The PDK used here is ASAP7 with modified .lib files: the timing, capacitance and power values were changed, while the .lef, .gds and wire RC files are unchanged. All results below are for the modified .lib, and differ from what the original PDK gives.

File: config.mk
export PLATFORM = asap7
export DESIGN_NAME = smg_scan_ctrl_flat
export DESIGN_NICKNAME = d
export VERILOG_FILES = /design/src/rtl/smg_scan_ctrl_if.sv /design/src/rtl/smg_scan_ctrl.sv /design/src/flat_wrapper.sv
export SDC_FILE = /design/constraint.sdc
export NUM_CORES = 1
export LEC_CHECK = 0
export BC_NLDM_LIB_FILES = /design/modified/asap7sc7p5t_AO_RVT_FF_nldm_211120.lib /design/modified/asap7sc7p5t_INVBUF_RVT_FF_nldm_220122.lib /design/modified/asap7sc7p5t_OA_RVT_FF_nldm_211120.lib /design/modified/asap7sc7p5t_SIMPLE_RVT_FF_nldm_211120.lib /design/modified/asap7sc7p5t_SEQ_RVT_FF_nldm_220123.lib
export BUFFER_PORTS_ARGS = -buffer_cell BUFx2_ASAP7_75t_R
export CAP_MARGIN = 10
export CORE_MARGIN = 0.5
export CORE_UTILIZATION = 35
export CORNER = BC
export CTS_CLUSTER_DIAMETER = 5
export DETAILED_ROUTE_END_ITERATION = 16
export SLEW_MARGIN = 25
export SYNTH_ARGS = -nofsm -noshare
export SYNTH_HDL_FRONTEND = slang
export SYNTH_SLANG_ARGS = --single-unit
File: constraint.sdc
# times in ps, capacitances in fF
create_clock -name CLK -period 369 [get_ports CLK]
set_input_delay 110.7 -clock CLK [delete_from_list [all_inputs] [get_ports CLK]]
set_output_delay 110.7 -clock CLK [all_outputs]
set_load 2 [all_outputs]
File: src/rtl/smg_scan_ctrl_if.sv
// Load channel between the digit-producing logic and the scan controller:
// new digit/dp content offered under Load_Req, acknowledged by Load_Ack.
interface smg_scan_ctrl_if #(
  parameter int unsigned DIGITS = 6
);
  logic [4*DIGITS-1:0] Digit_In;
  logic [DIGITS-1:0]   Dp_In;
  logic                Load_Req;
  logic                Load_Ack;

  modport master (output Digit_In, Dp_In, Load_Req, input Load_Ack);
  modport slave  (input Digit_In, Dp_In, Load_Req, output Load_Ack);
endinterface

File: src/rtl/smg_scan_ctrl.sv
// Common-anode seven-segment scanner: SHOW/BLANK per digit, double-buffered
// content swapped only at the frame boundary, leading-zero and dp handling.
module smg_scan_ctrl #(
  parameter int unsigned DIGITS  = 6,
  parameter logic [19:0] T_SHOW  = 20'd49_999,
  parameter logic [19:0] T_BLANK = 20'd2_499
) (
  input  logic              CLK,
  input  logic              RST_n,
  input  logic              Lz_En,
  smg_scan_ctrl_if.slave    load_if,
  output logic [7:0]        Row_Scan_Sig,
  output logic [DIGITS-1:0] Column_Scan_Sig
);

  localparam int unsigned IW = (DIGITS > 1) ? $clog2(DIGITS) : 1;

  typedef enum logic {SHOW, BLANK} state_t;

  state_t              state_q, state_d;
  logic [19:0]         cnt_q, cnt_d;
  logic [IW-1:0]       idx_q, idx_d;
  logic [4*DIGITS-1:0] buf_q, buf_d;
  logic [DIGITS-1:0]   dp_q, dp_d;
  logic                ack_q, ack_d;
  logic [7:0]          row_q, row_d;
  logic [DIGITS-1:0]   col_q, col_d;

  logic                frame_end;
  logic                nz_above;
  logic [3:0]          cur_digit;
  logic [7:0]          seg;

  function automatic logic [7:0] decode(input logic [3:0] v);
    case (v)
      4'd0:    decode = 8'hC0;
      4'd1:    decode = 8'hF9;
      4'd2:    decode = 8'hA4;
      4'd3:    decode = 8'hB0;
      4'd4:    decode = 8'h99;
      4'd5:    decode = 8'h92;
      4'd6:    decode = 8'h82;
      4'd7:    decode = 8'hF8;
      4'd8:    decode = 8'h80;
      4'd9:    decode = 8'h90;
      default: decode = 8'hFF;
    endcase
  endfunction

  always_comb begin
    state_d   = state_q;
    cnt_d     = cnt_q + 20'd1;
    idx_d     = idx_q;
    buf_d     = buf_q;
    dp_d      = dp_q;
    ack_d     = 1'b0;
    frame_end = (state_q == BLANK) && (cnt_q == T_BLANK) && (idx_q == IW'(DIGITS - 1));

    case (state_q)
      SHOW: begin
        if (cnt_q == T_SHOW) begin
          state_d = BLANK;
          cnt_d   = '0;
        end
      end
      default: begin
        if (cnt_q == T_BLANK) begin
          state_d = SHOW;
          cnt_d   = '0;
          idx_d   = (idx_q == IW'(DIGITS - 1)) ? '0 : idx_q + IW'(1);
        end
      end
    endcase

    if (frame_end && load_if.Load_Req) begin
      buf_d = load_if.Digit_In;
      dp_d  = load_if.Dp_In;
      ack_d = 1'b1;
    end

    // Suppression looks at the live buffer and Lz_En, so it needs no boundary.
    nz_above = 1'b0;
    for (int unsigned i = 0; i < DIGITS; i++) begin
      if (i >= 32'(idx_q) && buf_q[i*4 +: 4] != 4'd0) nz_above = 1'b1;
    end

    cur_digit = buf_q[{idx_q, 2'b00} +: 4];
    seg       = decode(cur_digit);
    if (Lz_En && (idx_q != '0) && !nz_above) seg[6:0] = '1;
    seg[7]    = ~dp_q[idx_q];

    if (state_q == SHOW) begin
      row_d = seg;
      col_d = ~(DIGITS'(1) << idx_q);
    end else begin
      row_d = '1;
      col_d = '1;
    end
  end

  always_ff @(posedge CLK or negedge RST_n) begin
    if (!RST_n) begin
      state_q <= SHOW;
      cnt_q   <= '0;
      idx_q   <= '0;
      buf_q   <= '0;
      dp_q    <= '0;
      ack_q   <= 1'b0;
      row_q   <= '1;
      col_q   <= '1;
    end else begin
      state_q <= state_d;
      cnt_q   <= cnt_d;
      idx_q   <= idx_d;
      buf_q   <= buf_d;
      dp_q    <= dp_d;
      ack_q   <= ack_d;
      row_q   <= row_d;
      col_q   <= col_d;
    end
  end

  assign load_if.Load_Ack = ack_q;
  assign Row_Scan_Sig     = row_q;
  assign Column_Scan_Sig  = col_q;

endmodule

File: src/flat_wrapper.sv
// flat-port wrapper written by rule: the top's interface ports become plain ports
module smg_scan_ctrl_flat 
#(
  parameter int unsigned DIGITS  = 6,
  parameter logic [19:0] T_SHOW  = 20'd49_999,
  parameter logic [19:0] T_BLANK = 20'd2_499
)
  (CLK, RST_n, Lz_En, Row_Scan_Sig, Column_Scan_Sig, load_if_Digit_In, load_if_Dp_In, load_if_Load_Req, load_if_Load_Ack);
  smg_scan_ctrl_if #(.DIGITS(DIGITS)) load_if_i ();
  input  logic CLK;
  input  logic RST_n;
  input  logic Lz_En;
  output logic [7:0] Row_Scan_Sig;
  output logic [DIGITS-1:0] Column_Scan_Sig;
  input wire logic [$bits(load_if_i.Digit_In)-1:0] load_if_Digit_In;
  input wire logic [$bits(load_if_i.Dp_In)-1:0] load_if_Dp_In;
  input wire logic [$bits(load_if_i.Load_Req)-1:0] load_if_Load_Req;
  output wire logic [$bits(load_if_i.Load_Ack)-1:0] load_if_Load_Ack;
  assign load_if_i.Digit_In = load_if_Digit_In;
  assign load_if_i.Dp_In = load_if_Dp_In;
  assign load_if_i.Load_Req = load_if_Load_Req;
  assign load_if_Load_Ack = load_if_i.Load_Ack;
  smg_scan_ctrl #(.DIGITS(DIGITS), .T_SHOW(T_SHOW), .T_BLANK(T_BLANK)) u_core (.CLK(CLK), .RST_n(RST_n), .Lz_En(Lz_En), .load_if(load_if_i), .Row_Scan_Sig(Row_Scan_Sig), .Column_Scan_Sig(Column_Scan_Sig));
endmodule
File: asap7_excerpts/config.mk
# Some lines of asap7/config.mk
# A value set with ?= is a default, which the design's own settings replace.
export DONT_USE_CELLS          = *x1p*_ASAP7* *xp*_ASAP7*
export DONT_USE_CELLS          += SDF* ICG*
export IO_PLACER_H             ?= M4
export IO_PLACER_V             ?= M5
export PLACE_DENSITY ?= 0.60
export MIN_ROUTING_LAYER       ?= M2
export MIN_CLK_ROUTING_LAYER   ?= M4
export MAX_ROUTING_LAYER       ?= M7
File: asap7_excerpts/tech.lef
# Some lines of asap7/lef/asap7_tech_1x_201209.lef
LAYER M2
  TYPE ROUTING ;
  DIRECTION HORIZONTAL ;
  WIDTH 0.018 ;
  PITCH 0.045 0.036 ;
END M2
LAYER M3
  TYPE ROUTING ;
  DIRECTION VERTICAL ;
  PITCH 0.036 ;
  WIDTH 0.018 ;
END M3
LAYER M4
  TYPE ROUTING ;
  DIRECTION HORIZONTAL ;
  PITCH 0.048 ;
  WIDTH 0.024 ;
END M4
LAYER M5
  TYPE ROUTING ;
  DIRECTION VERTICAL ;
  PITCH 0.048 ;
  WIDTH 0.024 ;
END M5
LAYER M6
  TYPE ROUTING ;
  DIRECTION HORIZONTAL ;
  PITCH 0.064 ;
  WIDTH 0.032 ;
END M6
LAYER M7
  TYPE ROUTING ;
  DIRECTION VERTICAL ;
  PITCH 0.064 ;
  WIDTH 0.032 ;
  TYPE ROUTING ;
  DIRECTION VERTICAL ;
END M7
# Some lines of asap7/lef/asap7sc7p5t_28_R_1x_220121a.lef
SITE asap7sc7p5t
  CLASS CORE ;
  SIZE 0.054 BY 0.270 ;
END asap7sc7p5t
File: asap7_excerpts/setRC.tcl
# Some lines of asap7/setRC.tcl
# kohm/um and fF/um, for estimates until the routed wires are extracted.
set_layer_rc -layer M2 -resistance 4.62311E-02 -capacitance 1.84542E-01
set_layer_rc -layer M3 -resistance 3.63251E-02 -capacitance 1.53955E-01
set_layer_rc -layer M4 -resistance 2.03083E-02 -capacitance 1.89434E-01
set_layer_rc -layer M5 -resistance 1.93005E-02 -capacitance 1.71593E-01
set_layer_rc -layer M6 -resistance 1.18619E-02 -capacitance 1.76146E-01
set_layer_rc -layer M7 -resistance 1.25311E-02 -capacitance 1.47030E-01
set_wire_rc -signal -resistance 3.23151E-02 -capacitance 1.73323E-01
set_wire_rc -clock -resistance 5.13971E-02 -capacitance 1.44549E-01
File: asap7_excerpts/modified/cells.lib
/* Modified .lib (not the original ASAP7 values) */
/* Excerpt of the modified library that the flow read. It holds, for a selection of cell families,
   the type with the most instances after synthesis (run 1). Some cells of the worst setup path
   after synthesis (run 1) are included. Some of that path's arcs have their delay table, with only
   the index points near the path's slews and loads. Of an arc's conditions, only those that set its
   delay on the path are kept. The other tables are samples, cut to their first index points. Units
   and nominal conditions, the same in each file, are given once. Other cells, attributes and tables
   are omitted. */
/* /design/modified/asap7sc7p5t_AO_RVT_FF_nldm_211120.lib (modified) */
library (asap7sc7p5t_AO_RVT_FF_nldm_211120) {
  delay_model : table_lookup;
  capacitive_load_unit (1,ff);
  leakage_power_unit : "1pW";
  time_unit : "1ps";
  voltage_unit : "1V";
  input_threshold_pct_fall : 50;
  input_threshold_pct_rise : 50;
  nom_voltage : 0.77;
  output_threshold_pct_fall : 50;
  output_threshold_pct_rise : 50;
  slew_lower_threshold_pct_fall : 10;
  slew_lower_threshold_pct_rise : 10;
  slew_upper_threshold_pct_fall : 90;
  slew_upper_threshold_pct_rise : 90;
  lu_table_template (delay_template_7x7_x1) {
    variable_1 : input_net_transition;
    variable_2 : total_output_net_capacitance;
  }
  cell (AO21x1_ASAP7_75t_R) {
    area : 0.08748;
    leakage_power () {
      value : 54.9501;
    }
    pin (Y) {
      direction : output;
      function : "(A1 * A2) + (B)";
      max_capacitance : 46.08;
      timing () {
        related_pin : "A1";
        timing_sense : positive_unate;
        timing_type : combinational;
        cell_rise (delay_template_7x7_x1) {
          index_1 ("5, 10");
          index_2 ("0.72, 1.44");
          values ( \
            "23.2574, 27.5479", \
            "24.9134, 29.2109" \
          );
        }
      }
    }
    pin (A1) {
      direction : input;
      capacitance : 0.415405;
    }
    pin (A2) {
      direction : input;
      capacitance : 0.424896;
    }
    pin (B) {
      direction : input;
      capacitance : 0.42509;
    }
  }
}
/* /design/modified/asap7sc7p5t_INVBUF_RVT_FF_nldm_220122.lib (modified) */
library (asap7sc7p5t_INVBUF_RVT_FF_nldm_211120) {
  lu_table_template (delay_template_7x7_x1) {
    variable_1 : input_net_transition;
    variable_2 : total_output_net_capacitance;
  }
  power_lut_template (power_template_7x7_x1) {
    variable_1 : input_transition_time;
    variable_2 : total_output_net_capacitance;
  }
  cell (BUFx2_ASAP7_75t_R) {
    area : 0.0729;
    leakage_power () {
      value : 96.5462;
    }
    pin (Y) {
      direction : output;
      function : "A";
      max_capacitance : 92.16;
      timing () {
        related_pin : "A";
        timing_sense : positive_unate;
        timing_type : combinational;
        cell_rise (delay_template_7x7_x1) {
          index_1 ("10, 20");
          index_2 ("1.44, 2.88, 5.76");
          values ( \
            "20.2687, 23.5215, 29.3076", \
            "24.1219, 27.3543, 33.1257" \
          );
        }
      }
      internal_power () {
        related_pin : "A";
        rise_power (power_template_7x7_x1) {
          index_1 ("5, 10");
          index_2 ("1.44, 2.88");
          values ( \
            "0.243332, 0.254436", \
            "0.236048, 0.245717" \
          );
        }
      }
    }
    pin (A) {
      direction : input;
      capacitance : 0.484715;
    }
  }
  cell (INVx1_ASAP7_75t_R) {
    area : 0.04374;
    leakage_power () {
      value : 27.7238;
    }
    pin (Y) {
      direction : output;
      function : "!A";
      max_capacitance : 46.08;
      timing () {
        related_pin : "A";
        timing_sense : negative_unate;
        timing_type : combinational;
        cell_rise (delay_template_7x7_x1) {
          index_1 ("5, 10, 20");
          index_2 ("0.72, 1.44, 2.88");
          values ( \
            "9.06059, 12.5058, 19.2519", \
            "11.639, 15.4394, 22.1552", \
            "15.288, 20.3361, 28.2908" \
          );
        }
      }
    }
    pin (A) {
      direction : input;
      capacitance : 0.622182;
    }
  }
}
/* /design/modified/asap7sc7p5t_OA_RVT_FF_nldm_211120.lib (modified) */
library (asap7sc7p5t_OA_RVT_FF_nldm_211120) {
  lu_table_template (delay_template_7x7_x1) {
    variable_1 : input_net_transition;
    variable_2 : total_output_net_capacitance;
  }
  cell (OA21x2_ASAP7_75t_R) {
    area : 0.10206;
    leakage_power () {
      value : 89.9787;
    }
    pin (Y) {
      direction : output;
      function : "(A1 * B) + (A2 * B)";
      max_capacitance : 92.16;
      timing () {
        related_pin : "B";
        timing_sense : positive_unate;
        timing_type : combinational;
        when : "(A1 * !A2)";
        cell_rise (delay_template_7x7_x1) {
          index_1 ("20, 40");
          index_2 ("1.44, 2.88");
          values ( \
            "33.8876, 38.4444", \
            "38.8663, 43.5419" \
          );
        }
      }
    }
    pin (A1) {
      direction : input;
      capacitance : 0.408116;
    }
    pin (A2) {
      direction : input;
      capacitance : 0.428003;
    }
    pin (B) {
      direction : input;
      capacitance : 0.419972;
    }
  }
}
/* /design/modified/asap7sc7p5t_SIMPLE_RVT_FF_nldm_211120.lib (modified) */
library (asap7sc7p5t_SIMPLE_RVT_FF_nldm_250407) {
  lu_table_template (delay_template_7x7) {
    variable_1 : input_net_transition;
    variable_2 : total_output_net_capacitance;
  }
  power_lut_template (power_template_7x7) {
    variable_1 : input_transition_time;
    variable_2 : total_output_net_capacitance;
  }
  cell (AND2x2_ASAP7_75t_R) {
    area : 0.08748;
    cell_leakage_power : 103.27;
    leakage_power () {
      value : 103.27;
    }
    pin (Y) {
      direction : output;
      function : "(A * B)";
      max_capacitance : 92.16;
      timing () {
        related_pin : "A";
        timing_sense : positive_unate;
        timing_type : combinational;
        cell_rise (delay_template_7x7) {
          index_1 ("5, 10");
          index_2 ("1.44, 2.88, 5.76");
          values ( \
            "25.5081, 29.8758, 37.4102", \
            "27.2106, 31.5742, 39.0987" \
          );
        }
      }
    }
    pin (A) {
      direction : input;
      capacitance : 0.390214;
    }
    pin (B) {
      direction : input;
      capacitance : 0.398138;
    }
  }
  cell (MAJx2_ASAP7_75t_R) {
    area : 0.13122;
    cell_leakage_power : 168.126;
    leakage_power () {
      value : 168.126;
    }
    pin (Y) {
      direction : output;
      function : "(A * B) + (A * C) + (B * C)";
      max_capacitance : 92.16;
      timing () {
        related_pin : "A";
        timing_sense : positive_unate;
        timing_type : combinational;
        cell_rise (delay_template_7x7) {
          index_1 ("5, 10");
          index_2 ("1.44, 2.88, 5.76");
          values ( \
            "27.6306, 31.9054, 39.2184", \
            "30.032, 34.3002, 41.5953" \
          );
        }
      }
    }
    pin (A) {
      direction : input;
      capacitance : 0.607282;
    }
    pin (B) {
      direction : input;
      capacitance : 1.15064;
    }
    pin (C) {
      direction : input;
      capacitance : 0.990895;
    }
  }
  cell (NAND2x1_ASAP7_75t_R) {
    area : 0.08748;
    cell_leakage_power : 57.688;
    leakage_power () {
      value : 57.688;
    }
    pin (Y) {
      direction : output;
      function : "(!A) + (!B)";
      max_capacitance : 46.08;
      timing () {
        related_pin : "B";
        timing_sense : negative_unate;
        timing_type : combinational;
        cell_rise (delay_template_7x7) {
          index_1 ("10, 20, 40, 80");
          index_2 ("0.72, 1.44, 2.88");
          values ( \
            "13.5787, 17.2545, 24.1689", \
            "17.4804, 22.3416, 30.0408", \
            "23.1937, 29.5626, 39.6701", \
            "31.7543, 40.1404, 53.3905" \
          );
        }
      }
      internal_power () {
        related_pin : "B";
        rise_power (power_template_7x7) {
          index_1 ("5, 10, 20");
          index_2 ("0.72, 1.44, 2.88");
          values ( \
            "0.424747, 0.464386, 0.500654", \
            "0.387394, 0.421785, 0.461786", \
            "0.374189, 0.394763, 0.422364" \
          );
        }
      }
    }
    pin (A) {
      direction : input;
      capacitance : 0.852394;
    }
    pin (B) {
      direction : input;
      capacitance : 0.853634;
    }
  }
  cell (NOR2x1_ASAP7_75t_R) {
    area : 0.08748;
    cell_leakage_power : 34.4047;
    leakage_power () {
      value : 34.4047;
    }
    pin (Y) {
      direction : output;
      function : "(!A * !B)";
      max_capacitance : 46.08;
      timing () {
        related_pin : "A";
        timing_sense : negative_unate;
        timing_type : combinational;
        cell_rise (delay_template_7x7) {
          index_1 ("5, 10");
          index_2 ("0.72, 1.44, 2.88");
          values ( \
            "8.64918, 11.0573, 15.7671", \
            "10.2028, 12.6877, 17.4211" \
          );
        }
      }
    }
    pin (A) {
      direction : input;
      capacitance : 0.893341;
    }
    pin (B) {
      direction : input;
      capacitance : 0.905436;
    }
  }
  cell (OR3x1_ASAP7_75t_R) {
    area : 0.08748;
    cell_leakage_power : 52.4208;
    leakage_power () {
      value : 52.4208;
    }
    pin (Y) {
      direction : output;
      function : "(A) + (B) + (C)";
      max_capacitance : 46.08;
    }
    pin (A) {
      direction : input;
      capacitance : 0.45105;
    }
    pin (B) {
      direction : input;
      capacitance : 0.423099;
    }
    pin (C) {
      direction : input;
      capacitance : 0.445925;
    }
  }
  cell (OR5x1_ASAP7_75t_R) {
    area : 0.11664;
    pin (Y) {
      direction : output;
      function : "(A) + (B) + (C) + (D) + (E)";
      max_capacitance : 46.08;
      timing () {
        related_pin : "E";
        timing_sense : positive_unate;
        timing_type : combinational;
        cell_fall (delay_template_7x7) {
          index_1 ("10, 20");
          index_2 ("0.72, 1.44, 2.88");
          values ( \
            "43.6643, 47.94, 54.9094", \
            "45.6277, 49.9068, 56.8665" \
          );
        }
      }
    }
    pin (A) {
      direction : input;
      capacitance : 0.391465;
    }
    pin (B) {
      direction : input;
      capacitance : 0.36051;
    }
    pin (C) {
      direction : input;
      capacitance : 0.359127;
    }
    pin (D) {
      direction : input;
      capacitance : 0.359407;
    }
    pin (E) {
      direction : input;
      capacitance : 0.387538;
    }
  }
  cell (TIEHIx1_ASAP7_75t_R) {
    area : 0.04374;
    cell_leakage_power : 0.657283;
    leakage_power () {
      value : 0.657283;
    }
    pin (H) {
      direction : output;
      function : "1";
    }
  }
  cell (XOR2x2_ASAP7_75t_R) {
    area : 0.16038;
    cell_leakage_power : 201.882;
    leakage_power () {
      value : 201.882;
    }
    pin (Y) {
      direction : output;
      function : "(A * !B) + (!A * B)";
      max_capacitance : 92.16;
      timing () {
        related_pin : "A";
        timing_sense : non_unate;
        timing_type : combinational;
        cell_rise (delay_template_7x7) {
          index_1 ("5, 10");
          index_2 ("1.44, 2.88");
          values ( \
            "38.9617, 43.3222", \
            "41.4366, 45.804" \
          );
        }
      }
    }
    pin (A) {
      direction : input;
      capacitance : 0.786703;
    }
    pin (B) {
      direction : input;
      capacitance : 0.854575;
    }
  }
}
/* /design/modified/asap7sc7p5t_SEQ_RVT_FF_nldm_220123.lib (modified) */
library (asap7sc7p5t_SEQ_RVT_FF_nldm_220123) {
  lu_table_template (delay_template_7x7) {
    variable_1 : input_net_transition;
    variable_2 : total_output_net_capacitance;
  }
  power_lut_template (passive_power_template_7x1) {
    variable_1 : input_transition_time;
  }
  cell (DFFASRHQNx1_ASAP7_75t_R) {
    area : 0.37908;
    leakage_power () {
      value : 226.898;
    }
    pin (QN) {
      direction : output;
      function : "IQN";
      max_capacitance : 46.08;
      timing () {
        related_pin : "CLK";
        timing_sense : non_unate;
        timing_type : rising_edge;
        cell_fall (delay_template_7x7) {
          index_1 ("5, 10");
          index_2 ("2.88, 5.76, 11.52");
          values ( \
            "80.8889, 97.5545, 124.431", \
            "83.5495, 100.21, 127.086" \
          );
        }
      }
    }
    pin (CLK) {
      direction : input;
      capacitance : 0.402522;
      internal_power () {
        when : "(!D * !RESETN * !SETN * !QN)";
        rise_power (passive_power_template_7x1) {
          index_1 ("5, 10");
          values ( \
            "0.36795, 0.362626" \
          );
        }
      }
    }
    pin (D) {
      direction : input;
      capacitance : 0.498743;
    }
    pin (RESETN) {
      direction : input;
      capacitance : 0.642327;
    }
    pin (SETN) {
      direction : input;
      capacitance : 0.931568;
    }
    ff (IQN,IQNN) {
      clear : "!SETN";
      clocked_on : "CLK";
      next_state : "!D";
      preset : "!RESETN";
    }
  }
}
# results with the modified .lib
# Word level (Yosys, flattened, before mapping)
# Memory sizes are Yosys's and may differ from the RTL's.
# Cells that the tools add are included.
[classes]
addsub = 2
mul = 0
div_mod_pow = 0
n_lt_le_gt_ge = 7
n_eq_ne = 3
n_shift = 2
mux = 19
n_bitwise = 2
n_reduce_logical = 20
[op_table]
columns = ["op", "count"]
rows = [
  ["20-bit two-way mux", 3],
  ["4-bit nonzero test", 6],
  ["24-bit by 6-bit indexed part select with 4-bit output", 1],
  ["20-bit by 1-bit adder with 20-bit output (second input constant)", 1],
  ["20-bit by 12-bit equality test with 1-bit output (second input constant)", 1],
  ["20-bit by 16-bit equality test with 1-bit output (second input constant)", 1],
  ["1-bit logical AND", 11],
  ["1-bit two-way mux", 11],
  ["8-bit two-way mux", 1],
  ["7-bit two-way mux", 1],
  ["1-bit by 3-bit greater-or-equal comparator with 1-bit output (first input constant)", 2],
  ["2-bit by 3-bit greater-or-equal comparator with 1-bit output (first input constant)", 2],
  ["3-bit greater-or-equal comparator (first input constant)", 2],
  ["6-bit two-way mux", 1],
  ["6-bit NOT", 1],
  ["1-bit by 3-bit << shifter with 6-bit output (first input constant)", 1],
  ["3-bit by 4-bit < comparator with 1-bit output (second input constant)", 1],
  ["3-bit by 1-bit adder with 3-bit output (second input constant)", 1],
  ["1-bit binary-select mux with 3-bit select", 1],
  ["3-bit equality test (second input constant)", 1],
  ["3-bit two-way mux", 1],
  ["3-bit nonzero test", 1],
  ["2-bit AND reduction", 1],
  ["1-bit zero test", 1],
  ["1-bit NOT", 1],
]
[totals]
register_bits = 69
latchBits = 0
ramBits = 0
mem_bits_ro = 112
input_bits = 34
out_inout_bits = 15
wordCells = 64
memories = 1
[mem_list]
columns = ["memory", "words", "width", "rd", "rd_ports_with_merged_regs", "write_ports", "line", "rtl"]
rows = [
  ["(name not given)", 16, 7, 1, 0, 0, "smg_scan_ctrl.sv:35", "case (v)"],
]

# Longest topological paths before layout
# Gate-level depths: netlist (run 1).
[depth]
depth_word = 12
ltp_mapped = 10
ltp_nobuf = 6

# Worst setup path before layout (run 1)
# No wires, ideal clock.
[synth_path]
kind = "reg2reg"
from = "register u_core.cnt_q[7]"
to = "register u_core.buf_q[20]"
setup_ps = 25.4
arrival_ps = 365.2
required_time_ps = 343.6
setup_slack_ps = -21.7
path_stages_with_launch = 10
n_path_buf = 3
synth_period_minus_slack_ps = 390.7
cell_sequence = "DFFASRHQNx1 > OR3x1 > OR4x1 > OR5x1 > OR3x1 > BUFx2 > BUFx2 > NAND2x1 > OA21x2 > BUFx2"
[synth_via]
elab_chain_cells = 4
[synth_rtl]
columns = ["element", "line", "rtl"]
rows = [
  ["start, declared", "smg_scan_ctrl.sv:21", "logic [19:0] cnt_q, cnt_d;"],
  ["start signal, assigned", "smg_scan_ctrl.sv:113", "cnt_q <= cnt_d;"],
  ["20-bit by 12-bit equality test with 1-bit output", "smg_scan_ctrl.sv:57", "frame_end = (state_q == BLANK) && (cnt_q == T_BLANK) && (idx_q == IW'(DIGITS - 1));"],
  ["1-bit logical AND (2 in series)", "smg_scan_ctrl.sv:57", ""],
  ["1-bit logical AND", "smg_scan_ctrl.sv:75", "if (frame_end && load_if.Load_Req) begin"],
  ["end signal, assigned", "smg_scan_ctrl.sv:115", "buf_q <= buf_d;"],
  ["end, declared", "smg_scan_ctrl.sv:23", "logic [4*DIGITS-1:0] buf_q, buf_d;"],
]
# No other way between the ends.
# A chain may end at the register's enable or synchronous reset.

# Final worst setup path (run 1)
[layout_path]
from = "register u_core.idx_q[0]"
to = "register u_core.row_q[3] (netlist: u_core.Row_Scan_Sig[3])"
[layout_via]
elab_chain_cells = 12
elab_cells_between_ends = 26
classes_between = "order compare: 6; shift: 1; mux: 8; reduce/logical: 10; memory: 1"
[layout_rtl]
columns = ["element", "line", "rtl"]
rows = [
  ["start, declared", "smg_scan_ctrl.sv:22", "logic [IW-1:0] idx_q, idx_d;"],
  ["start signal, assigned", "smg_scan_ctrl.sv:114", "idx_q <= idx_d;"],
  ["1-bit by 3-bit greater-or-equal comparator with 1-bit output", "smg_scan_ctrl.sv:84", "if (i >= 32'(idx_q) && buf_q[i*4 +: 4] != 4'd0) nz_above = 1'b1;"],
  ["1-bit logical AND", "smg_scan_ctrl.sv:84", ""],
  ["1-bit two-way mux (6 in series)", "smg_scan_ctrl.sv:84", ""],
  ["1-bit zero test", "smg_scan_ctrl.sv:89", "if (Lz_En && (idx_q != '0) && !nz_above) seg[6:0] = '1;"],
  ["1-bit logical AND", "smg_scan_ctrl.sv:89", ""],
  ["7-bit two-way mux (*)", "smg_scan_ctrl.sv:89", ""],
  ["8-bit two-way mux (*)", "smg_scan_ctrl.sv:92", "if (state_q == SHOW) begin"],
  ["via u_core.row_d[3]", "smg_scan_ctrl.sv:26", "logic [7:0] row_q, row_d;"],
  ["end signal, assigned", "smg_scan_ctrl.sv:118", "row_q <= row_d;"],
  ["end, declared", "smg_scan_ctrl.sv:26", ""],
]
# The timed path passes the listed nets; every way through them passes the cells marked *.

# Use of the excerpt's cells after synthesis (run 1)
[synth_cells_by_type]
columns = ["lib_cell", "count", "area_um2"]
rows = [
  ["DFFASRHQNx1", 69, 26.157],
  ["NAND2x1", 54, 4.724],
  ["BUFx2", 47, 3.426],
  ["INVx1", 34, 1.487],
  ["OA21x2", 33, 3.368],
  ["AO21x1", 16, 1.400],
  ["AND2x2", 14, 1.225],
  ["OR3x1", 14, 1.225],
  ["XOR2x2", 8, 1.283],
  ["NOR2x1", 6, 0.525],
  ["OR5x1", 5, 0.583],
  ["MAJx2", 1, 0.131],
  ["TIEHIx1", 1, 0.044],
  ["types not in the excerpt (18)", 87, 9.564],
  ["all cells", 389, 55.142],
]

# Cell delays on the worst setup path before layout (run 1)
# No wires, ideal clock.
[synth_path_start]
kind = "reg2reg"
launch_clock_arrival_ps = 0.0
[synth_arcs]
columns = ["lib_cell", "arc", "edge_in_out", "input_slew_ps", "fanout", "load_cap_fF", "cell_delay_ps"]
rows = [
  ["DFFASRHQNx1", "CLK to QN", "rise to fall", 0.0, 6, 3.08, 79.4],
  ["OR3x1", "B to Y", "fall to fall", 48.1, 3, 1.52, 40.5],
  ["OR4x1", "D to Y", "fall to fall", 18.1, 2, 0.82, 37.7],
  ["OR5x1", "E to Y", "fall to fall", 15.1, 3, 1.24, 47.8],
  ["OR3x1", "C to Y", "fall to fall", 20.0, 1, 0.48, 29.0],
  ["BUFx2", "A to Y", "fall to fall", 10.1, 6, 2.91, 24.4],
  ["BUFx2", "A to Y", "fall to fall", 14.8, 10, 8.54, 36.5],
  ["NAND2x1", "B to Y", "fall to rise", 33.9, 1, 0.42, 19.0],
  ["OA21x2", "B to Y", "rise to rise", 26.3, 1, 0.48, 32.4],
  ["BUFx2", "A to Y", "rise to rise", 11.2, 1, 0.50, 18.6],
]
[synth_capture]
arrival_ps = 365.2
required_time_ps = 343.6
setup_slack_ps = -21.7

# results with the modified .lib
==> results of run 1 <==
## power by group
group	leakage, uW	switching, uW	internal (uW)
sequential	0.00966	6.30	241
clock	0.00110	78.8	86.6
combinational	0.0276	22.1	35.5
total	0.0383	107	363
## layout by cell type, fill, tap and decap left out, types with 9 or more instances in the layout
cell type	instances
AND3x1	13
OR2x2	12
INVx1	34
BUFx4	9
TIEHIx1	69
DFFASRHQNx1	69
NAND2x1	53
BUFx2	50
AO21x1	16
OA21x2	33
OR3x1	13
BUFx3	41
OA211x2	11
AND4x1	11
AND2x2	13
## metal layers
metal  part of all wire, %  wire length, um
M3                      46              440
M4                     6.8               66
M6                       0                0
M5                     2.2               21
M7                       0                0
M2                      45              439
## worst max-delay path, delay by kind of cell (launching register included)
family	cells	cell delay [ps]
buf+inv	1	34
flops	1	84
simple gates	1	15
compound gates	5	218
## flip-flops by register name (all words and copies together) (netlist names)
name                     flops
u_core.load_if.Load_Ack      1
u_core.cnt_q                20
u_core.dp_q                  6
u_core.idx_q                 3
u_core.buf_q                24
u_core.Column_Scan_Sig       6
u_core.Row_Scan_Sig          8
u_core.state_q               1
## layout make-up
class                   instances  area, um2
repair buffers                 94       7.93
inverters                      36       1.60
tie cells                      69       3.02
clock inverters                 2      0.131
well taps                      92       2.68
flip-flops and latches         69       26.2
clock buffers                  12       1.24
multi-input cells             228       23.2
fillers                       791       88.9
## worst max-delay path by stage
stage | endpoint | cells past startpoint
after floorplan | u_core.Row_Scan_Sig[5] | 8
after global placement | u_core.Row_Scan_Sig[1] | 7
after detailed placement | u_core.Row_Scan_Sig[3] | 7
after CTS | u_core.Row_Scan_Sig[3] | 7
after global routing | u_core.Row_Scan_Sig[3] | 7
final | u_core.Row_Scan_Sig[3] | 7
## cells by family (layout without fill, tap and decap cells)
| family | Yosys count | count (layout) | synth area share (%) |
|---|---|---|---|
| xor+xnor | 12 | 12 | 3.49 |
| simple gates | 139 | 139 | 23.1 |
| fa+ha+maj | 1 | 1 | 0.238 |
| buf+inv | 91 | 144 | 10.6 |
| other cells | 1 | 69 | 0.0793 |
| flops | 69 | 69 | 47.4 |
| compound gates | 76 | 76 | 15.1 |
## through the flow
step                cell area (um2)  util, %  power, uW  instances
floorplan                      58.4        -        302        457
detailed placement             64.2     41.4        312        585
global route                   66.0     42.6        488        602
finish                         66.0     42.6        470        602
global placement               64.2     41.4        312        585
CTS                            65.7     42.4        474        601
## what timing repair did
action / 4_1_cts / 5_1_grt
pin swaps: 0 / 3
gates cloned: 0 / 0
gates resized for setup: 0 / 2
endpoints found under the setup margin: 5 / 17
setup buffers: 2 / 1
==> metrics.txt, run 1 <==
Peak VDD IR=0.00178 V; Horiz. Die Dim=13.6 um; most frequent cell after synthesis=DFFASRHQNx1; max-capacitance violation count=0; R2R cell count=7; M3 usage=12.4%; top cells by count, synth=69 x DFFASRHQNx1, 54 x NAND2x1, 47 x BUFx2; die span in y=13.6 um; Area contributors post-synth=DFFASRHQNx1 47%, NAND2x1 8.6%, BUFx2 6.2%, OA21x2 6.1%, INVx1 2.7%; M4 usage=2.10%; CP Launch Point=u_core.idx_q[0]; synth-to-layout area growth=19.7%; Post-DP HPWL=748 um; CTS tree=done; ant diodes=0; Worst Path Required=411 ps; CTS max path bufs=2; nature of the critical path endpoint=flip-flop; failing checks=negative setup slack; static leakage=0.0383 uW; Clock Pin Slew Worst Setup and Hold Paths=21 ps; max_slew headroom=43.0%; global-route wire length before repair=1.62 mm; clock latency on the worst-skew pair=65 ps; gpl congestion=0.552; via count=3599; DRT iter0 DRCs=51; register bit total from synthesis=69; # clock sinks=69; PwrDens=7130 nW/um2; row count=46; Synth Warn #=1; Final Slew Violations=0; DRC=0; Inserted Clock Buffers=9; hold buffers post-CTS=0; Worst path max stage delay=84 ps; Hold WS=56.9 ps; Max Freq=2.67 GHz; worst r2r src=u_core.idx_q[0]; Routed Antenna Nets=0; I/O pin total=49; GRT overflow=0; root buffer cell=BUFx4; share of post-route cells with drive strength above 1=38.8%; Final Skew=4.19 ps; Top Usage Layer GRT=M2; Async SR Flop Fraction=100%; Final Hold Viols=0; flop2flop setup slack=-6 ps; critical path's slowest cell=DFFASRHQNx1; cells after synthesis=389; Yosys top cell area share=47.4%; vias per std cell=5.98; Least-Margin Pin Slew=183 ps; status=complete, but fails checks; Tot GR Track Use=7.01%; core area=155 um2; Yosys cell types=31; DR pass1 iterations=3; Startpoint Class=flip-flop; Critical Path AT=416 ps; H-tree Lvls=3; CP Cell Sequence=BUFx6f -> NAND2x1 -> OA211x2 -> AO21x1 -> AO211x2 -> AO221x2 -> AO31x2; Top FF cell, synth=DFFASRHQNx1; Routed Wire Length=967 um; die area=184 um2; starting utilization of the core area=35.6%; final setup violating endpoints=5; Period minus WS final=375 ps; setup TNS=-13.9 ps; Avg Inst Size Synth=0.142 um2; final period utilization=102%; RSZ-0062 raised after global routing=true; Cell Area, Synth=55.1 um2; Worst Setup Slack, final=-5.56 ps; reg-to-reg endpoint=u_core.Row_Scan_Sig[3]; worst slack at placement=-0.517 ps; average wire per standard cell=1.61 um; type of the worst min-delay path=primary input to async pin; number of global-route vias before repair=3407; Port Buf Inserts=48; worst setup path class=flip-flop to flip-flop; Max Fanout on Critical Path=13; Layout Nets=541; largest net degree at the start of global routing=42; post-synth top area cell=DFFASRHQNx1; Seq/Total Area, Yosys=47.4%; GRT M2 Usage=18.2%
Note: power is estimated with default switching activity, not from simulation.
==> run 2, diff against run 1 <==
--- a/config.mk
+++ b/config.mk
@@ -8,11 +8,14 @@
 export BC_NLDM_LIB_FILES = /design/modified/asap7sc7p5t_AO_RVT_FF_nldm_211120.lib /design/modified/asap7sc7p5t_INVBUF_RVT_FF_nldm_220122.lib /design/modified/asap7sc7p5t_OA_RVT_FF_nldm_211120.lib /design/modified/asap7sc7p5t_SIMPLE_RVT_FF_nldm_211120.lib /design/modified/asap7sc7p5t_SEQ_RVT_FF_nldm_220123.lib
 export BUFFER_PORTS_ARGS = -buffer_cell BUFx2_ASAP7_75t_R
 export CAP_MARGIN = 10
+export CELL_PAD_IN_SITES_DETAIL_PLACEMENT = 1
+export CELL_PAD_IN_SITES_GLOBAL_PLACEMENT = 1
 export CORE_MARGIN = 0.5
 export CORE_UTILIZATION = 35
 export CORNER = BC
 export CTS_CLUSTER_DIAMETER = 5
 export DETAILED_ROUTE_END_ITERATION = 16
+export PLACE_DENSITY_LB_ADDON = 0.1
 export SLEW_MARGIN = 25
 export SYNTH_ARGS = -nofsm -noshare
 export SYNTH_HDL_FRONTEND = slang
# results with the modified .lib
==> metrics.txt, run 2 (synthesis results as in run 1) <==
status=complete, but fails checks; failing checks=negative setup slack; total power=478 uW; Final Slew Violations=0; core area=155 um2; share of post-route cells with drive strength above 1=40.8%; final std cells w/o fill=616; die area=184 um2; # placed instances=586; number of global-route vias before repair=3548; largest net degree at the start of global routing=34; Critical Path AT=418 ps; Port Buf Inserts=48; die span in y=13.6 um; setup TNS=-30.7 ps; max FFs per register=24; # clock sinks=69; Layout Nets=554; FILL cells=979; type of the worst min-delay path=primary input to async pin; Post-DP HPWL=814 um; final setup violating endpoints=5; Routed Wire Length=1.09 mm; R2R cell count=7; max_slew headroom=52.8%; H-tree Lvls=3; Horiz. Die Dim=13.6 um; Final Skew=4.48 ps; Inserted Clock Buffers=9; CTS max path bufs=2; ant diodes=0; Worst Path Required=411 ps; Period minus WS final=376 ps; vias per std cell=5.92; DR pass1 iterations=3; via count=3646; Startpoint Class=flip-flop; GRT overflow=0; CTS tree=done; Final Hold Viols=0; DRC=0; clock latency on the worst-skew pair=65 ps; Routed Antenna Nets=0; Max Fanout on Critical Path=14; static leakage=0.0410 uW; RSZ-0062 raised after global routing=true; DRT iter0 DRCs=87; I/O pin total=49; Clock Pin Slew Worst Setup and Hold Paths=21 ps; nature of the critical path endpoint=flip-flop; most frequent cells in the layout=69 x DFFASRHQNx1, 69 x TIEHIx1, 52 x NAND2x1, 51 x BUFx2, 51 x BUFx3; final period utilization=102%; gpl congestion=0.546; worst setup path class=flip-flop to flip-flop; Top reg by flops=u_core.buf_q; Tot GR Track Use=7.69%; Least-Margin Pin Slew=151 ps; global-route wire length before repair=1.75 mm; row count=46; average wire per standard cell=1.77 um; Worst Setup Slack, final=-7.28 ps; starting utilization of the core area=35.6%; root buffer cell=BUFx4; Max Freq=2.66 GHz; Peak VDD IR=0.00155 V; max-capacitance violation count=0; PwrDens=7070 nW/um2; synth-to-layout area growth=22.7%
==> run 2: where the power goes <==
part           internal (uW)  switching [uW]  total [uW]  leakage [uW]
sequential               241            6.24         247       0.00966
combinational           36.0            22.1        58.1        0.0302
clock                   89.3            83.3         173       0.00113
total                    366             112         478        0.0410
==> run 2: area by class of cell <==
| type | count | area [um2] | area share, % |
|---|---|---|---|
| Inverter | 36 | 1.60 | 2.37 |
| Tie cell | 69 | 3.02 | 4.46 |
| Clock buffer | 13 | 1.31 | 1.94 |
| Tap cell | 92 | 2.68 | 3.97 |
| Clock inverter | 2 | 0.117 | 0.172 |
| Timing Repair Buffer | 107 | 9.29 | 13.7 |
| Sequential cell | 69 | 26.2 | 38.7 |
| Multi-Input combinational cell | 228 | 23.5 | 34.7 |
==> run 2: per-stage QoR <==
step / setup WS, ps / area (um2) / hold WS, ps / utilization [%]
floorplan: -15.6 / 58.4 / 66.1 / -
global placement: 1.72 / 64.3 / 84.3 / 41.5
detailed placement: -1.64 / 64.3 / 84.9 / 41.5
CTS: -6.32 / 66.5 / 50.3 / 43.0
global route: -18.5 / 67.6 / 47.1 / 43.7
finish: -7.28 / 67.6 / 49.1 / 43.7
==> run 2: critical path, cell delays in order (launching register included) <==
cell and delay [ps]:
DFFASRHQNx1 85, BUFx6f 34, NAND2x1 15, OA211x2 41, AO21x1 31, AO211x2 45, AO221x2 56, AO31x2 44
==> run 2: layer usage <==
metal | up-vias | global-route usage (%) | wire length [um]
M1 | 1453 | - | -
M2 | 2036 | 19.6 | 510
M3 | 125 | 13.9 | 503
M4 | 32 | 1.79 | 49
M5 | 0 | 2.81 | 28
M6 | 0 | 0 | 0
M7 | - | 0 | 0
==> run 2: path summary, 6_finish.rpt <==
kind / slack [ps] / start / endpoint
min in group CLK: 63 / load_if_Digit_In[20] / u_core.buf_q[20]
worst max register to register: -7 / u_core.idx_q[0] / u_core.Row_Scan_Sig[3]
worst min-delay path: 49 / RST_n / u_core.cnt_q[6]
worst min register to register: 85 / u_core.cnt_q[0] / u_core.cnt_q[0]
worst max-delay path: -7 / u_core.idx_q[0] / u_core.Row_Scan_Sig[3]
max in group asynchronous: 214 / RST_n / u_core.buf_q[4]
==> run 2: repair_timing <==
item                                    in CTS  in global routing
pin swaps                                    0                 13
setup buffers                                5                  9
endpoints found under the setup margin      15                 38
gates cloned                                 0                  1
hold buffers                                 0                  0
resized for setup                            3                  3
==> run 3, diff against run 2 <==
--- a/config.mk
+++ b/config.mk
@@ -16,6 +16,7 @@
 export CTS_CLUSTER_DIAMETER = 5
 export DETAILED_ROUTE_END_ITERATION = 16
 export PLACE_DENSITY_LB_ADDON = 0.1
+export SETUP_SLACK_MARGIN = 15.0
 export SLEW_MARGIN = 25
 export SYNTH_ARGS = -nofsm -noshare
 export SYNTH_HDL_FRONTEND = slang
# results with the modified .lib
==> metrics.txt, run 3 (synthesis results as in run 1) <==
Max Fanout on Critical Path=11; final std cells w/o fill=622; I/O pin total=49; status=complete, but fails checks; Period minus WS final=372 ps; Post-DP HPWL=822 um; type of the worst min-delay path=primary input to async pin; FILL cells=1011; final period utilization=101%; DRC=0; gpl congestion=0.533; starting utilization of the core area=35.6%; Clock Pin Slew Worst Setup and Hold Paths=20 ps; CTS max path bufs=2; via count=3757; total power=503 uW; max-capacitance violation count=0; Peak VDD IR=0.00155 V; DR pass1 iterations=3; failing checks=negative setup slack; clock latency on the worst-skew pair=65 ps; worst setup path class=flip-flop to flip-flop; PwrDens=7200 nW/um2; most frequent cells in the layout=69 x DFFASRHQNx1, 69 x TIEHIx1, 54 x BUFx3, 50 x BUFx2, 34 x INVx1; Final Slew Violations=0; Critical Path AT=417 ps; core area=155 um2; Final Skew=3.32 ps; die area=184 um2; vias per std cell=6.04; Inserted Clock Buffers=9; Final Hold Viols=0; synth-to-layout area growth=26.9%; H-tree Lvls=3; Routed Wire Length=1.10 mm; Top reg by flops=u_core.buf_q; die span in y=13.6 um; fin area=70.0 um2; Least-Margin Pin Slew=183 ps; share of post-route cells with drive strength above 1=45.8%; RSZ-0062 raised after global routing=true; Port Buf Inserts=48; Layout Utilization=45.2%; Horiz. Die Dim=13.6 um; number of global-route vias before repair=3672; # placed instances=590; Routed Antenna Nets=0; nature of the critical path endpoint=flip-flop; global-route wire length before repair=1.79 mm; static leakage=0.0444 uW; Startpoint Class=flip-flop; average wire per standard cell=1.77 um; GRT overflow=0; Worst Setup Slack, final=-3.45 ps; setup TNS=-32.3 ps; Tot GR Track Use=7.88%; row count=46; Layout Nets=560; max FFs per register=24; Worst Path Required=413 ps; max_slew headroom=42.9%; final setup violating endpoints=17; ant diodes=0; largest net degree at the start of global routing=41; root buffer cell=BUFx4; DP Area=64.7 um2; Max Freq=2.68 GHz; # clock sinks=69; DRT iter0 DRCs=75; CTS tree=done
run 3: critical path, stage by stage, from the launching register on:
cell and delay, ps:
DFFASRHQNx1 84, BUFx6f 34, OR2x2 26, OAI21x1 12, AO221x1 53, AO211x2 40, AO221x2 56, AO31x2 44
run 3: power by group:
part	leakage [uW]	total, uW	switching [uW]	internal (uW)
sequential	0.00966	249	7.82	241
clock	0.00139	192	82.2	110
combinational	0.0333	62.2	22.3	39.8
total	0.0444	503	112	391
run 3: stage by stage:
stage	hold WS, ps	setup slack [ps]
after global routing	58.5	-14.2
after floorplan	66.1	-15.6
after CTS	61.0	-5.09
final	61.4	-3.45
after global placement	82.3	1.08
after detailed placement	82.4	-4.04
run 3: repair_timing:
action,in CTS,in global routing
pin swaps,13,10
hold buffers,0,0
setup buffers,11,3
setup endpoints to repair,40,48
gates resized for setup,30,2
gates cloned,3,0
run 3: cell type report:
class | count | area [um2] | share of cell area, %
clock buffer | 14 | 1.59 | 2.27
clock inverter | 1 | 0.0583 | 0.0834
inverter | 36 | 1.60 | 2.29
multi-input combinational | 228 | 24.9 | 35.5
sequential | 69 | 26.2 | 37.4
tap | 92 | 2.68 | 3.83
tie | 69 | 3.02 | 4.31
timing repair buffer | 113 | 9.99 | 14.3
run 3: final timing paths:
kind,startpoint,end,slack (ps),depth (start not counted)
max,u_core.idx_q[0],u_core.Row_Scan_Sig[3],-3,7
min,RST_n,u_core.load_if.Load_Ack,61,1
min in group CLK,load_if_Digit_In[23],u_core.buf_q[23],63,2
max reg2reg,u_core.idx_q[0],u_core.Row_Scan_Sig[3],-3,7
min reg2reg,u_core.state_q,u_core.state_q,82,1
max in group asynchronous,RST_n,u_core.buf_q[4],200,2
run 3: routing by layer:
metal,up-vias,part of all wire [%],GRT usage (%),wire length [um]
M1,1465,-,-,-
M2,2139,46,19.0,509
M3,121,47,14.9,516
M4,32,4.3,1.83,47
M5,0,2.7,3.04,30
M6,0,0,0,0
M7,-,0,0,0
